[src/rtl/dispense_pkg.sv]
// rtl/dispense_pkg.sv - shared types and constants for the dispense motor arbiter
package dispense_pkg;

  typedef enum logic [1:0] {
    IDLE = 2'd0,
    RUN  = 2'd1,
    GAP  = 2'd2,
    HALT = 2'd3
  } state_e;

  localparam int DEF_N_REQ      = 4;
  localparam int DEF_RUN_CYCLES = 8;
  localparam int DEF_GAP_CYCLES = 2;

  // One shared down-counter serves both the run and the cool-down phases.
  function automatic int CNT_W(input int run_cycles, input int gap_cycles);
    int m;
    m = (run_cycles > gap_cycles) ? run_cycles : gap_cycles;
    return $clog2(m + 1);
  endfunction

endpackage

[src/rtl/rr_pick.sv]
// rtl/rr_pick.sv - combinational round-robin pick: first set request at or above the pointer, wrapping
module rr_pick #(
  parameter int N_REQ = 4,
  parameter int PTR_W = 2
) (
  input  logic [N_REQ-1:0] i_req,
  input  logic [PTR_W-1:0] i_ptr,
  output logic [N_REQ-1:0] o_grant,
  output logic             o_valid
);

  logic [N_REQ-1:0] w_hi;

  always_comb begin
    w_hi = '0;
    for (int i = 0; i < N_REQ; i++) begin
      w_hi[i] = i_req[i] & (PTR_W'(i) >= i_ptr);
    end
  end

  // Lowest request overall is the wrap-around fallback; any request at/above the pointer wins over it.
  always_comb begin
    o_grant = '0;
    o_valid = |i_req;
    for (int i = N_REQ - 1; i >= 0; i--) begin
      if (i_req[i]) begin
        o_grant    = '0;
        o_grant[i] = 1'b1;
      end
    end
    for (int i = N_REQ - 1; i >= 0; i--) begin
      if (w_hi[i]) begin
        o_grant    = '0;
        o_grant[i] = 1'b1;
      end
    end
  end

endmodule

[src/rtl/dispense_arbiter.sv]
// rtl/dispense_arbiter.sv - round-robin owner of the single dispense motor with fixed run and cool-down
module dispense_arbiter
  import dispense_pkg::*;
#(
  parameter int N_REQ      = DEF_N_REQ,
  parameter int RUN_CYCLES = DEF_RUN_CYCLES,
  parameter int GAP_CYCLES = DEF_GAP_CYCLES
) (
  input  logic             clk,
  input  logic             rst_n,
  input  logic [N_REQ-1:0] req,
  input  logic             stop,
  output logic [N_REQ-1:0] grant,
  output logic             motor,
  output logic [N_REQ-1:0] done,
  output logic             abort,
  output logic             busy
);

  localparam int PTR_W = (N_REQ > 1) ? $clog2(N_REQ) : 1;
  localparam int CW    = CNT_W(RUN_CYCLES, GAP_CYCLES);
  localparam logic [CW-1:0] RUN_LOAD = CW'(RUN_CYCLES - 1);
  localparam logic [CW-1:0] GAP_LOAD = CW'(GAP_CYCLES - 1);

  state_e           r_state, w_state_nxt;
  logic [CW-1:0]    r_cnt, w_cnt_nxt;
  logic [PTR_W-1:0] r_ptr, w_ptr_nxt, w_ptr_adv;
  logic [N_REQ-1:0] r_grant, r_done;
  logic             r_motor, r_abort, r_busy;

  logic [N_REQ-1:0] w_pick;
  logic             w_valid;
  logic             w_withdraw;
  logic [N_REQ-1:0] w_grant_nxt, w_done_nxt;
  logic             w_motor_nxt, w_abort_nxt, w_busy_nxt;

  rr_pick #(
    .N_REQ (N_REQ),
    .PTR_W (PTR_W)
  ) u_rr_pick (
    .i_req   (req),
    .i_ptr   (r_ptr),
    .o_grant (w_pick),
    .o_valid (w_valid)
  );

  always_comb begin
    w_ptr_adv = '0;
    for (int i = 0; i < N_REQ - 1; i++) begin
      if (w_pick[i]) w_ptr_adv = PTR_W'(i + 1);
    end
  end

  always_ff @(posedge clk or negedge rst_n) begin
    if (!rst_n) begin
      r_state <= IDLE;
      r_cnt   <= '0;
      r_ptr   <= '0;
      r_grant <= '0;
      r_motor <= 1'b0;
      r_done  <= '0;
      r_abort <= 1'b0;
      r_busy  <= 1'b0;
    end else begin
      r_state <= w_state_nxt;
      r_cnt   <= w_cnt_nxt;
      r_ptr   <= w_ptr_nxt;
      r_grant <= w_grant_nxt;
      r_motor <= w_motor_nxt;
      r_done  <= w_done_nxt;
      r_abort <= w_abort_nxt;
      r_busy  <= w_busy_nxt;
    end
  end

  // RUN exit priority: stop, then withdrawal of the owner's request, then run completion.
  always_comb begin
    w_state_nxt = r_state;
    w_cnt_nxt   = r_cnt;
    w_ptr_nxt   = r_ptr;
    w_withdraw  = 1'b0;
    case (r_state)
      IDLE: begin
        if (stop) begin
          w_state_nxt = HALT;
        end else if (w_valid) begin
          w_state_nxt = RUN;
          w_cnt_nxt   = RUN_LOAD;
          w_ptr_nxt   = w_ptr_adv;
        end
      end
      RUN: begin
        if (stop) begin
          w_state_nxt = HALT;
        end else if ((req & r_grant) == '0) begin
          w_state_nxt = GAP;
          w_cnt_nxt   = GAP_LOAD;
          w_withdraw  = 1'b1;
        end else if (r_cnt == '0) begin
          w_state_nxt = GAP;
          w_cnt_nxt   = GAP_LOAD;
        end else begin
          w_cnt_nxt = r_cnt - CW'(1);
        end
      end
      GAP: begin
        if (stop) begin
          w_state_nxt = HALT;
        end else if (r_cnt == '0) begin
          w_state_nxt = IDLE;
        end else begin
          w_cnt_nxt = r_cnt - CW'(1);
        end
      end
      HALT: begin
        if (!stop) begin
          w_state_nxt = GAP;
          w_cnt_nxt   = GAP_LOAD;
        end
      end
      default: w_state_nxt = IDLE;
    endcase
  end

  // done is raised one edge early so it lands in the last motor cycle of the run.
  always_comb begin
    w_grant_nxt = '0;
    w_motor_nxt = 1'b0;
    w_done_nxt  = '0;
    w_abort_nxt = w_withdraw;
    w_busy_nxt  = (w_state_nxt != IDLE);
    if (w_state_nxt == RUN) begin
      w_motor_nxt = 1'b1;
      w_grant_nxt = (r_state == IDLE) ? w_pick : r_grant;
      if (w_cnt_nxt == '0) w_done_nxt = w_grant_nxt;
    end
  end

  assign grant = r_grant;
  assign motor = r_motor;
  assign done  = r_done;
  assign abort = r_abort;
  assign busy  = r_busy;

endmodule

[config.mk]
export PLATFORM = asap7
export DESIGN_NAME = dispense_arbiter
export DESIGN_NICKNAME = d
export VERILOG_FILES = /design/src/rtl/dispense_pkg.sv /design/src/rtl/rr_pick.sv /design/src/rtl/dispense_arbiter.sv
export SDC_FILE = /design/constraint.sdc
export NUM_CORES = 1
export LEC_CHECK = 0
export ABC_AREA = 1
export BUFFER_PORTS_ARGS = -buffer_cell BUFx4_ASAP7_75t_R
export CAP_MARGIN = 20
export CORE_MARGIN = 2.5
export CORE_UTILIZATION = 58
export CORNER = TC
export DETAILED_ROUTE_END_ITERATION = 8
export PLACE_DENSITY_LB_ADDON = 0.1
export SLEW_MARGIN = 20
export SYNTH_ARGS = -nofsm -noshare
export SYNTH_HDL_FRONTEND = slang
export SYNTH_HIERARCHICAL = 1
export SYNTH_MINIMUM_KEEP_SIZE = 0
export SYNTH_SLANG_ARGS = --single-unit
export TNS_END_PERCENT = 5
[constraint.sdc]
# times in ps, capacitances in fF
create_clock -name clk -period 265 [get_ports clk]
set_input_delay 26.5 -clock clk [delete_from_list [all_inputs] [get_ports clk]]
set_output_delay 26.5 -clock clk [all_outputs]
set_load 1 [all_outputs]
==> metrics.yaml, run 1 <==
drt:
  vias_per_cell: 5.41
  dr.first_iter.drc_count: 11
  dr_total_vias: 1271
  antenna_left: 0
  firstDrtPassIters: 2
  drc_errors: 0
  wl_per_cell_um: 1.42
  drt-total-wl_um: 334
timing:
  setup_tns_ps: 0
  finalHoldViolations: 0
  tightest_slew_ps: 83.7
  post-route-min-period_ps: 255
  finalCritPeriodShare_pct: 96.4
  hold_slack_ps: 16.6
  slew_headroom_pct: 73.8
  fmax_mhz: 3910
  drv_slew: 0
  finClkSkew_ps: 4.60
  rsz0062_at_grt: "no"
  finalSetupViolCount: 0
synth:
  synth.distinct_cells: 24
  netlist_instances: 149
  ys_seq_area_share_pct: 37.9
  synth_top_area_cell: "DFFASRHQNx1"
  syn-cell-area_um2: 19.0
  syn_area_per_cell_um2: 0.128
  yosys.area.top_type_share_pct: 37.9
  yosys_warnings: 33
  ys_ff_latch: 19
  synth_area_leaders: "DFFASRHQNx1, INVx1, AOI21x1"
grt:
  grt_max_degree: 20
  grt_pass1_vias: 1209
  grt_pass1_wl_um: 562
  overflow: 0
  track_usage_pct: 3.81
final_layout:
  antenna_cells: 0
  final_cell_area_um2: 23.5
  fillers: 175
  area_growth_pct: 23.9
  nets: 203
  layout-drive-gt1-share_pct: 28.7
place:
  gp_congestion: 0.530
  io_buffers: 17
  hpwl_um: 291
  postPlaceCellArea_um2: 23.0
power:
  powerDensity_mw_per_mm2: 12100
  p_seq_share_pct: 27.5
  p_leak_nw: 18.0
  p_comb_share_pct: 53.2
  p_int_mw: 0.155
  ir_drop_mv: 7.16
  clock_power_share_pct: 19.2
  power.net_switching_mw: 0.130
  p_sw_share_pct: 45.7
setup_path:
  worstSetupPathType: "flip-flop to flip-flop"
  crit_path_max_incr_delay_ps: 74
  cpMaxStageDelayCell: "DFFASRHQNx1"
  startpoint_type: "flip-flop"
  cp-end-kind: "flip-flop"
  rrSetupSlack_ps: 10
  cp.arrival_ps: 283
  path_cells: "BUFx3 > AND3x2 > AND2x4 > INVx2 > OAI21x1 > AOI21x1 > NAND2x2 > NOR3x1"
  required_ps: 293
  worst-path-buf-inv: 2
  crit_fanout: 5
  crit_family: "simple AND/OR/NAND/NOR gates"
floorplanning:
  core_um2: 30.6
  io_pins: 18
  die_y_um: 10.7
  die_x_um: 10.7
  dieArea_um2: 115
  start_util_pct: 62.0
  num_rows: 20
run:
  max_cap_viol_count: 0
clock_network:
  ctsHoldBuffers: 2
  cts_repair_resize_count: 0
  tritoncts: "built"
  clk_pin_slew_ps: 36
  cts-buffers-inserted: 3
  ctsRootBufferMaster: "BUFx2"
  postCtsSetupRepairBufs: 0
  clk_path_buf_depth: 2
  clock_latency_ps: 47
  clock-sinks: 19
  h-tree-depth: 1
status:
  status: "completed"
hold_path:
  hold_path_class: "input pin to flip-flop"
==> power by group through the flow <==
stage	registers (mW)	logic (mW)	clock network [mW]
final	0.0784	0.151	0.0547
after global routing	0.0791	0.160	0.0575
after CTS	0.0785	0.152	0.0555
after detailed placement	0.0807	0.151	0
after global placement	0.0804	0.149	0
after floorplan	0.0831	0.121	0
==> worst register-to-register path, delay by kind of cell, from the launching register on <==
| kind | cells | stage delay (ps) |
|---|---|---|
| buf+inv | 2 | 45 |
| flops | 1 | 74 |
| compound gates | 2 | 37 |
| simple gates | 4 | 81 |
==> per-stage QoR <==
stage,std cells,power (mW),util (%),setup slack (ps)
3_5_place_dp,229,0.232,75.0,9.30
2_1_floorplan,167,0.204,-,12.3
5_1_grt,235,0.297,76.9,0.207
6_report,235,0.285,76.9,9.54
4_1_cts,235,0.286,76.9,9.84
3_3_place_gp,229,0.230,75.0,16.0
==> registers in the layout (all words and copies together), names as in the netlist <==
signal and cells:
done 4, motor 1, r_cnt 4, r_ptr 2
grant 4, abort 1, busy 1, r_state 2
==> cells by family (layout without fill, tap and decap cells) <==
group,Yosys count,count (layout),share of synthesized area (%)
AND/OR/NAND/NOR,52,52,30.6
buffers and inverters,45,73,13.3
AO/OA/AOI/OAI,32,32,18.0
flip-flops,19,19,37.9
other,1,19,0.230
==> cell usage after synthesis <==
master	count
OR2x2	1
AO21x1	11
OR4x1	1
TIEHIx1	1
AOI21x1	9
NAND2x2	5
INVx2	5
AND2x4	1
BUFx5	1
INVx4	2
NAND2x1	8
OA21x2	2
BUFx6f	2
OAI21x1	9
AND3x2	2
INVx1	31
NAND3x1	6
DFFASRHQNx1	19
AND2x2	3
AND3x1	7
NOR3x1	6
NOR2x1	12
INVx3	4
AOI22x1	1
==> worst paths after layout <==
check	from	to	depth (start not counted)
setup / recovery	r_state[0]$_DFF_PN0_	done[3]$_DFF_PN0_	8
max in group asynchronous	rst_n	grant[2]$_DFF_PN0_	3
hold reg to reg	r_ptr[0]$_DFFE_PN0P_	r_ptr[0]$_DFFE_PN0P_	2
setup reg to reg	r_state[0]$_DFF_PN0_	done[3]$_DFF_PN0_	8
min in group asynchronous	rst_n	r_cnt[2]$_DFF_PN0_	3
hold / removal	stop	r_state[0]$_DFF_PN0_	3
==> placed cells by master, fill, tap and decap left out <==
cell type	n
OR2x2	1
BUFx3	8
DFFASRHQNx1	19
AO21x1	11
OA21x2	2
AND3x1	7
INVx2	5
AOI21x1	9
BUFx2	5
NAND2x2	5
NAND2x1	8
NAND3x1	6
AOI22x1	1
BUFx4	17
AND3x2	2
AND2x2	3
INVx1	31
AND2x4	1
INVx4	2
NOR3x1	6
OAI21x1	9
NOR2x1	12
INVx3	4
BUFx10	1
TIEHIx1	19
OR4x1	1
==> metal layers <==
metal  global-route usage (%)  up-vias  wire length, um
M2                       7.58      676              114
M5                       1.23        0               10
M4                       2.03        9               37
M6                          0        0                0
M1                          -      529                -
M7                          0        -                0
M3                       7.71       57              171
==> final cells by class <==
class | count | area [um2] | share of cell area, %
Clock buffer | 4 | 0.423 | 1.80
Sequential cell | 19 | 7.20 | 30.6
Timing Repair Buffer | 27 | 2.58 | 11.0
Inverter | 42 | 2.11 | 8.98
Tie cell | 19 | 0.831 | 3.53
Tap cell | 40 | 1.17 | 4.95
Multi-Input combinational cell | 84 | 9.23 | 39.2
Power figures use the tool's default switching activity.
==> inputs of run 2 (changes only) <==
--- a/config.mk
+++ b/config.mk
@@ -9,7 +9,7 @@
 export BUFFER_PORTS_ARGS = -buffer_cell BUFx4_ASAP7_75t_R
 export CAP_MARGIN = 20
 export CORE_MARGIN = 2.5
-export CORE_UTILIZATION = 58
+export CORE_UTILIZATION = 62
 export CORNER = TC
 export DETAILED_ROUTE_END_ITERATION = 8
 export PLACE_DENSITY_LB_ADDON = 0.1
==> constraint.sdc (replaced) <==
# times in ps, capacitances in fF
create_clock -name clk -period 310 [get_ports clk]
set_input_delay 31 -clock clk [delete_from_list [all_inputs] [get_ports clk]]
set_output_delay 31 -clock clk [all_outputs]
set_load 1 [all_outputs]
==> metrics.yaml, run 2 (synthesis gave the netlist of run 1 again) <==
clock_network:
  clk_pin_slew_ps: 33  # -2 ps
  tritoncts: "built"
  h-tree-depth: 1  # unchanged
  ctsRootBufferMaster: "BUFx2"
  cts-buffers-inserted: 3  # unchanged
  clock-sinks: 19  # unchanged
  clk_path_buf_depth: 2  # unchanged
  cts_repair_resize_count: 0  # unchanged
  ctsHoldBuffers: 3  # +1
  clock_latency_ps: 46  # about the same
  postCtsSetupRepairBufs: 0  # unchanged
drt:
  firstDrtPassIters: 2  # unchanged
  antenna_left: 0  # unchanged
  vias_per_cell: 5.59  # +3.3%
  drc_errors: 0  # unchanged
  drt-total-wl_um: 322  # -3.6%
  dr_total_vias: 1274  # +0.24%
  wl_per_cell_um: 1.41  # -0.63%
  dr.first_iter.drc_count: 13  # +2
floorplanning:
  num_rows: 19  # -5.0%
  die_x_um: 10.5  # -1.8%
  dieArea_um2: 111  # -3.5%
  start_util_pct: 67.9  # +5.9 points
  io_pins: 18  # unchanged
  core_um2: 28.0  # -8.6%
  die_y_um: 10.5  # -1.8%
final_layout:
  final_cell_mix: "INVx1, DFFASRHQNx1, TIEHIx1"
  final_util_pct: 82.3  # +5.4 points
  fillers: 147  # -16%
  fin_cells: 228  # -3.0%
  nets: 198  # -2.5%
  area_growth_pct: 21.3
  antenna_cells: 0  # unchanged
  final_common_cell: "INVx1"
  layout-drive-gt1-share_pct: 26.8  # -1.9 points
timing:
  slew_headroom_pct: 70.7  # -3.2 points
  finalHoldViolations: 0  # unchanged
  rsz0062_at_grt: "no"
  setup_tns_ps: 0  # unchanged
  finalCritPeriodShare_pct: 87.5  # -8.9 points
  finClkSkew_ps: 4.14  # -0.459 ps
  post-route-min-period_ps: 271  # +15.9 ps
  tightest_slew_ps: 93.9  # +10.2 ps
  finalSetupViolCount: 0  # unchanged
  finalWorstSetupSlack_ps: 38.6  # +29.1 ps
  fmax_mhz: 3690  # -5.9%
  drv_slew: 0  # unchanged
grt:
  track_usage_pct: 3.80  # -0.0078 points
  overflow: 0  # unchanged
  grt_max_degree: 16  # -20%
  grt_pass1_vias: 1221  # +0.99%
  grt_pass1_wl_um: 554  # -1.4%
setup_path:
  cp.arrival_ps: 303  # +19 ps
  crit_path_max_incr_delay_ps: 101  # +27 ps
  path_cells: "AND3x2 > AND2x4 > INVx2 > OAI21x1 > AOI21x1 > NAND2x2 > NOR3x1"
  startpoint_type: "flip-flop"
  crit_fanout: 8  # +3
  required_ps: 341  # +48 ps
  cp-end-kind: "flip-flop"
  worstSetupPathType: "flip-flop to flip-flop"
  cpMaxStageDelayCell: "DFFASRHQNx1"
power:
  ir_drop_mv: 4.88  # -32%
  p_leak_nw: 17.2  # -4.3%
  powerDensity_mw_per_mm2: 10100  # -17%
run:
  max_cap_viol_count: 0  # unchanged
place:
  hpwl_um: 274  # -6.0%
  preCtsSetupSlack_ps: 37.2  # +27.9 ps
  dpl.cell_count: 221  # -3.5%
  io_buffers: 17  # unchanged
  gp_congestion: 0.511  # -3.5%
hold_path:
  hold_path_class: "input pin to asynchronous set/reset pin"
status:
  status: "completed"
[run 2: power by group]
group,internal [mW],total [mW],switching (mW)
sequential,0.0630,0.0724,0.00935
clock,0.0235,0.0459,0.0224
combinational,0.0378,0.114,0.0762
total,0.124,0.232,0.108
[run 2: critical path: cells and delay by family, from the launching register on]
kind,cells,cell delay (ps)
flops,1,101
simple gates,4,100
compound gates,2,38
buf+inv,1,14
[run 2: final timing paths]
path | endpoint | slack [ps] | cells after the start | start
setup reg to reg | done[3]$_DFF_PN0_ | 39 | 7 | r_state[1]$_DFF_PN0_
max in group asynchronous | r_ptr[0]$_DFFE_PN0P_ | 248 | 4 | rst_n
setup / recovery | done[3]$_DFF_PN0_ | 39 | 7 | r_state[1]$_DFF_PN0_
min in group clk | r_state[0]$_DFF_PN0_ | 23 | 3 | stop
hold reg to reg | r_ptr[0]$_DFFE_PN0P_ | 77 | 2 | r_ptr[0]$_DFFE_PN0P_
hold / removal | done[1]$_DFF_PN0_ | 12 | 3 | rst_n
[run 2: through the flow]
step / instance area, um2 / hold slack [ps] / total power [mW]
3_3_place_gp: 22.4 / 40.0 / 0.185
6_report: 23.0 / 12.4 / 0.232
4_1_cts: 23.0 / 12.4 / 0.233
3_5_place_dp: 22.4 / 40.3 / 0.187
5_1_grt: 23.0 / 11.5 / 0.242
2_1_floorplan: 19.8 / 9.84 / 0.174
[run 2: final cells by class]
type                       instances  area (um2)  share of cell area (%)
clock buffer                       4       0.423                    1.84
timing repair buffer              22        2.13                    9.24
inverter                          42        2.11                    9.18
tap                               38        1.11                    4.81
tie                               19       0.831                    3.61
multi-input combinational         84        9.23                    40.1
sequential                        19        7.20                    31.3
[run 2: layer usage]
layer | share of wire (%) | routed length, um | GRT usage [%] | up-vias
M1 | - | - | - | 519
M6 | 0 | 0 | 0 | 0
M7 | 0 | 0 | 0 | -
M2 | 35 | 114 | 7.72 | 687
M3 | 49 | 159 | 7.40 | 59
M5 | 1.9 | 6 | 0.955 | 0
M4 | 13 | 42 | 2.43 | 9
==> inputs of run 3 (changes only) <==
--- a/config.mk
+++ b/config.mk
@@ -12,7 +12,7 @@
 export CORE_UTILIZATION = 62
 export CORNER = TC
 export DETAILED_ROUTE_END_ITERATION = 8
-export PLACE_DENSITY_LB_ADDON = 0.1
+export PLACE_DENSITY = 0.83
 export SLEW_MARGIN = 20
 export SYNTH_ARGS = -nofsm -noshare
 export SYNTH_HDL_FRONTEND = slang
==> metrics.yaml, run 3 (synthesis gave the netlist of run 1 again) <==
status:
  status: "completed"
floorplanning:
  start_util_pct: 67.9  # unchanged
  dieArea_um2: 111  # unchanged
  num_rows: 19  # unchanged
  io_pins: 18  # unchanged
  die_x_um: 10.5  # unchanged
  die_y_um: 10.5  # unchanged
  core_um2: 28.0  # unchanged
setup_path:
  r2r_cells: 7  # unchanged
  cp-end-kind: "flip-flop"
  startpoint_type: "flip-flop"
  required_ps: 339  # -3 ps
  worstSetupPathType: "flip-flop to flip-flop"
  rrSetupSlack_ps: 34  # -5 ps
  crit_fanout: 7  # -1
  cp.arrival_ps: 305  # +2 ps
  worst_r2r_startpoint: "r_state[0]$_DFF_PN0_"
  worstReg2RegEnd: "done[0]$_DFF_PN0_"
drt:
  antenna_left: 0  # unchanged
  dr.first_iter.drc_count: 9  # -4
  drc_errors: 0  # unchanged
  wl_per_cell_um: 1.58  # +12%
  vias_per_cell: 5.56  # -0.58%
  firstDrtPassIters: 2  # unchanged
  dr_total_vias: 1261  # -1.0%
  drt-total-wl_um: 358  # +11%
place:
  io_buffers: 17  # unchanged
  gp_congestion: 0.512  # about the same
  hpwl_um: 305  # +11%
  preCtsSetupSlack_ps: 35.7  # -1.48 ps
grt:
  grt_pass1_wl_um: 598  # +7.9%
  grt_pass1_vias: 1299  # +6.4%
  overflow: 0  # unchanged
  track_usage_pct: 4.16  # +0.36 points
  grt_max_degree: 12  # -4
timing:
  post-route-min-period_ps: 276  # +4.62 ps
  drv_slew: 0  # unchanged
  fmax_mhz: 3620  # -1.7%
  finalSetupViolCount: 0  # unchanged
  finalWorstSetupSlack_ps: 34.0  # -4.62 ps
  setup_tns_ps: 0  # unchanged
  finalCritPeriodShare_pct: 89.0  # +1.5 points
  slew_headroom_pct: 70.9  # +0.23 points
  tightest_slew_ps: 93.2  # -0.737 ps
  finClkSkew_ps: 3.56  # -0.577 ps
  finalHoldViolations: 0  # unchanged
  rsz0062_at_grt: "no"
final_layout:
  layout-drive-gt1-share_pct: 26.5  # -0.39 points
  nets: 197  # -0.51%
  regArea_um2: 7.20  # unchanged
  antenna_cells: 0  # unchanged
  fillers: 150  # +2.0%
  final_common_cell: "INVx1"
  final_cell_mix: "INVx1, DFFASRHQNx1, TIEHIx1"
  area_growth_pct: 20.8
  multiInputGateArea_um2: 9.23  # unchanged
hold_path:
  hold_path_class: "input pin to asynchronous set/reset pin"
clock_network:
  postCtsSetupRepairBufs: 0  # unchanged
  clk_pin_slew_ps: 34  # about the same
  cts-buffers-inserted: 3  # unchanged
  ctsHoldBuffers: 3  # unchanged
  h-tree-depth: 1  # unchanged
  ctsRootBufferMaster: "BUFx2"
  cts_repair_resize_count: 0  # unchanged
  clock_latency_ps: 46  # about the same
  clk_path_buf_depth: 2  # unchanged
  tritoncts: "built"
  clock-sinks: 19  # unchanged
power:
  ir_drop_mv: 5.95  # +22%
  p_leak_nw: 17.1  # -0.59%
  powerDensity_mw_per_mm2: 10200  # +1.3%
run:
  max_cap_viol_count: 0  # unchanged
run 3: power by group:
| part | switching, mW | leakage (nW) | internal [mW] | total [mW] |
|---|---|---|---|---|
| clock | 0.0232 | 0.512 | 0.0235 | 0.0467 |
| combinational | 0.0776 | 13.7 | 0.0374 | 0.115 |
| sequential | 0.00967 | 2.94 | 0.0630 | 0.0726 |
run 3: worst max-delay path by stage:
stage	start	to	slack, ps	cells past startpoint
5_1_grt	r_state[1]$_DFF_PN0_	done[0]$_DFF_PN0_	24	7
4_1_cts	r_state[0]$_DFF_PN0_	done[0]$_DFF_PN0_	35	7
6_report	r_state[0]$_DFF_PN0_	done[0]$_DFF_PN0_	34	7
2_1_floorplan	r_state[0]$_DFF_PN0_	done[3]$_DFF_PN0_	57	7
3_5_place_dp	r_state[0]$_DFF_PN0_	done[0]$_DFF_PN0_	36	7
3_3_place_gp	r_state[1]$_DFF_PN0_	done[3]$_DFF_PN0_	41	7
run 3: area by class of cell:
type	instances	share of cell area, %
clock buffer	4	1.84
inverter	42	9.21
multi-input combinational	84	40.2
sequential	19	31.4
tap	38	4.83
tie	19	3.62
timing repair buffer	21	8.89
run 3: through the flow:
step / utilization (%) / instance area, um2 / hold slack, ps / power (mW) / instances
after detailed placement: 79.7 / 22.3 / 40.7 / 0.188 / 220
after global placement: 79.7 / 22.3 / 40.1 / 0.186 / 220
after CTS: 82.0 / 22.9 / 8.00 / 0.235 / 227
final: 82.0 / 22.9 / 8.83 / 0.234 / 227
after floorplan: - / 19.8 / 9.84 / 0.174 / 167
after global routing: 82.0 / 22.9 / 7.04 / 0.244 / 227
run 3: worst max-delay path, cell delays in order, from the launching register on:
cell	delay, ps
DFFASRHQNx1	92
INVx1	34
NOR2x1	22
AOI21x1	35
OAI21x1	17
NOR2x1	22
NAND2x2	21
NOR3x1	14
run 3: metal layers:
| metal | vias to the layer above | GRT usage, % | wire length, um | part of all wire [%] |
|---|---|---|---|---|
| M1 | 517 | - | - | - |
| M2 | 672 | 7.71 | 116 | 32 |
| M3 | 65 | 8.95 | 187 | 52 |
| M4 | 7 | 2.47 | 47 | 13 |
| M5 | 0 | 0.955 | 6 | 1.7 |
| M6 | 0 | 0 | 0 | 0 |
| M7 | - | 0 | 0 | 0 |
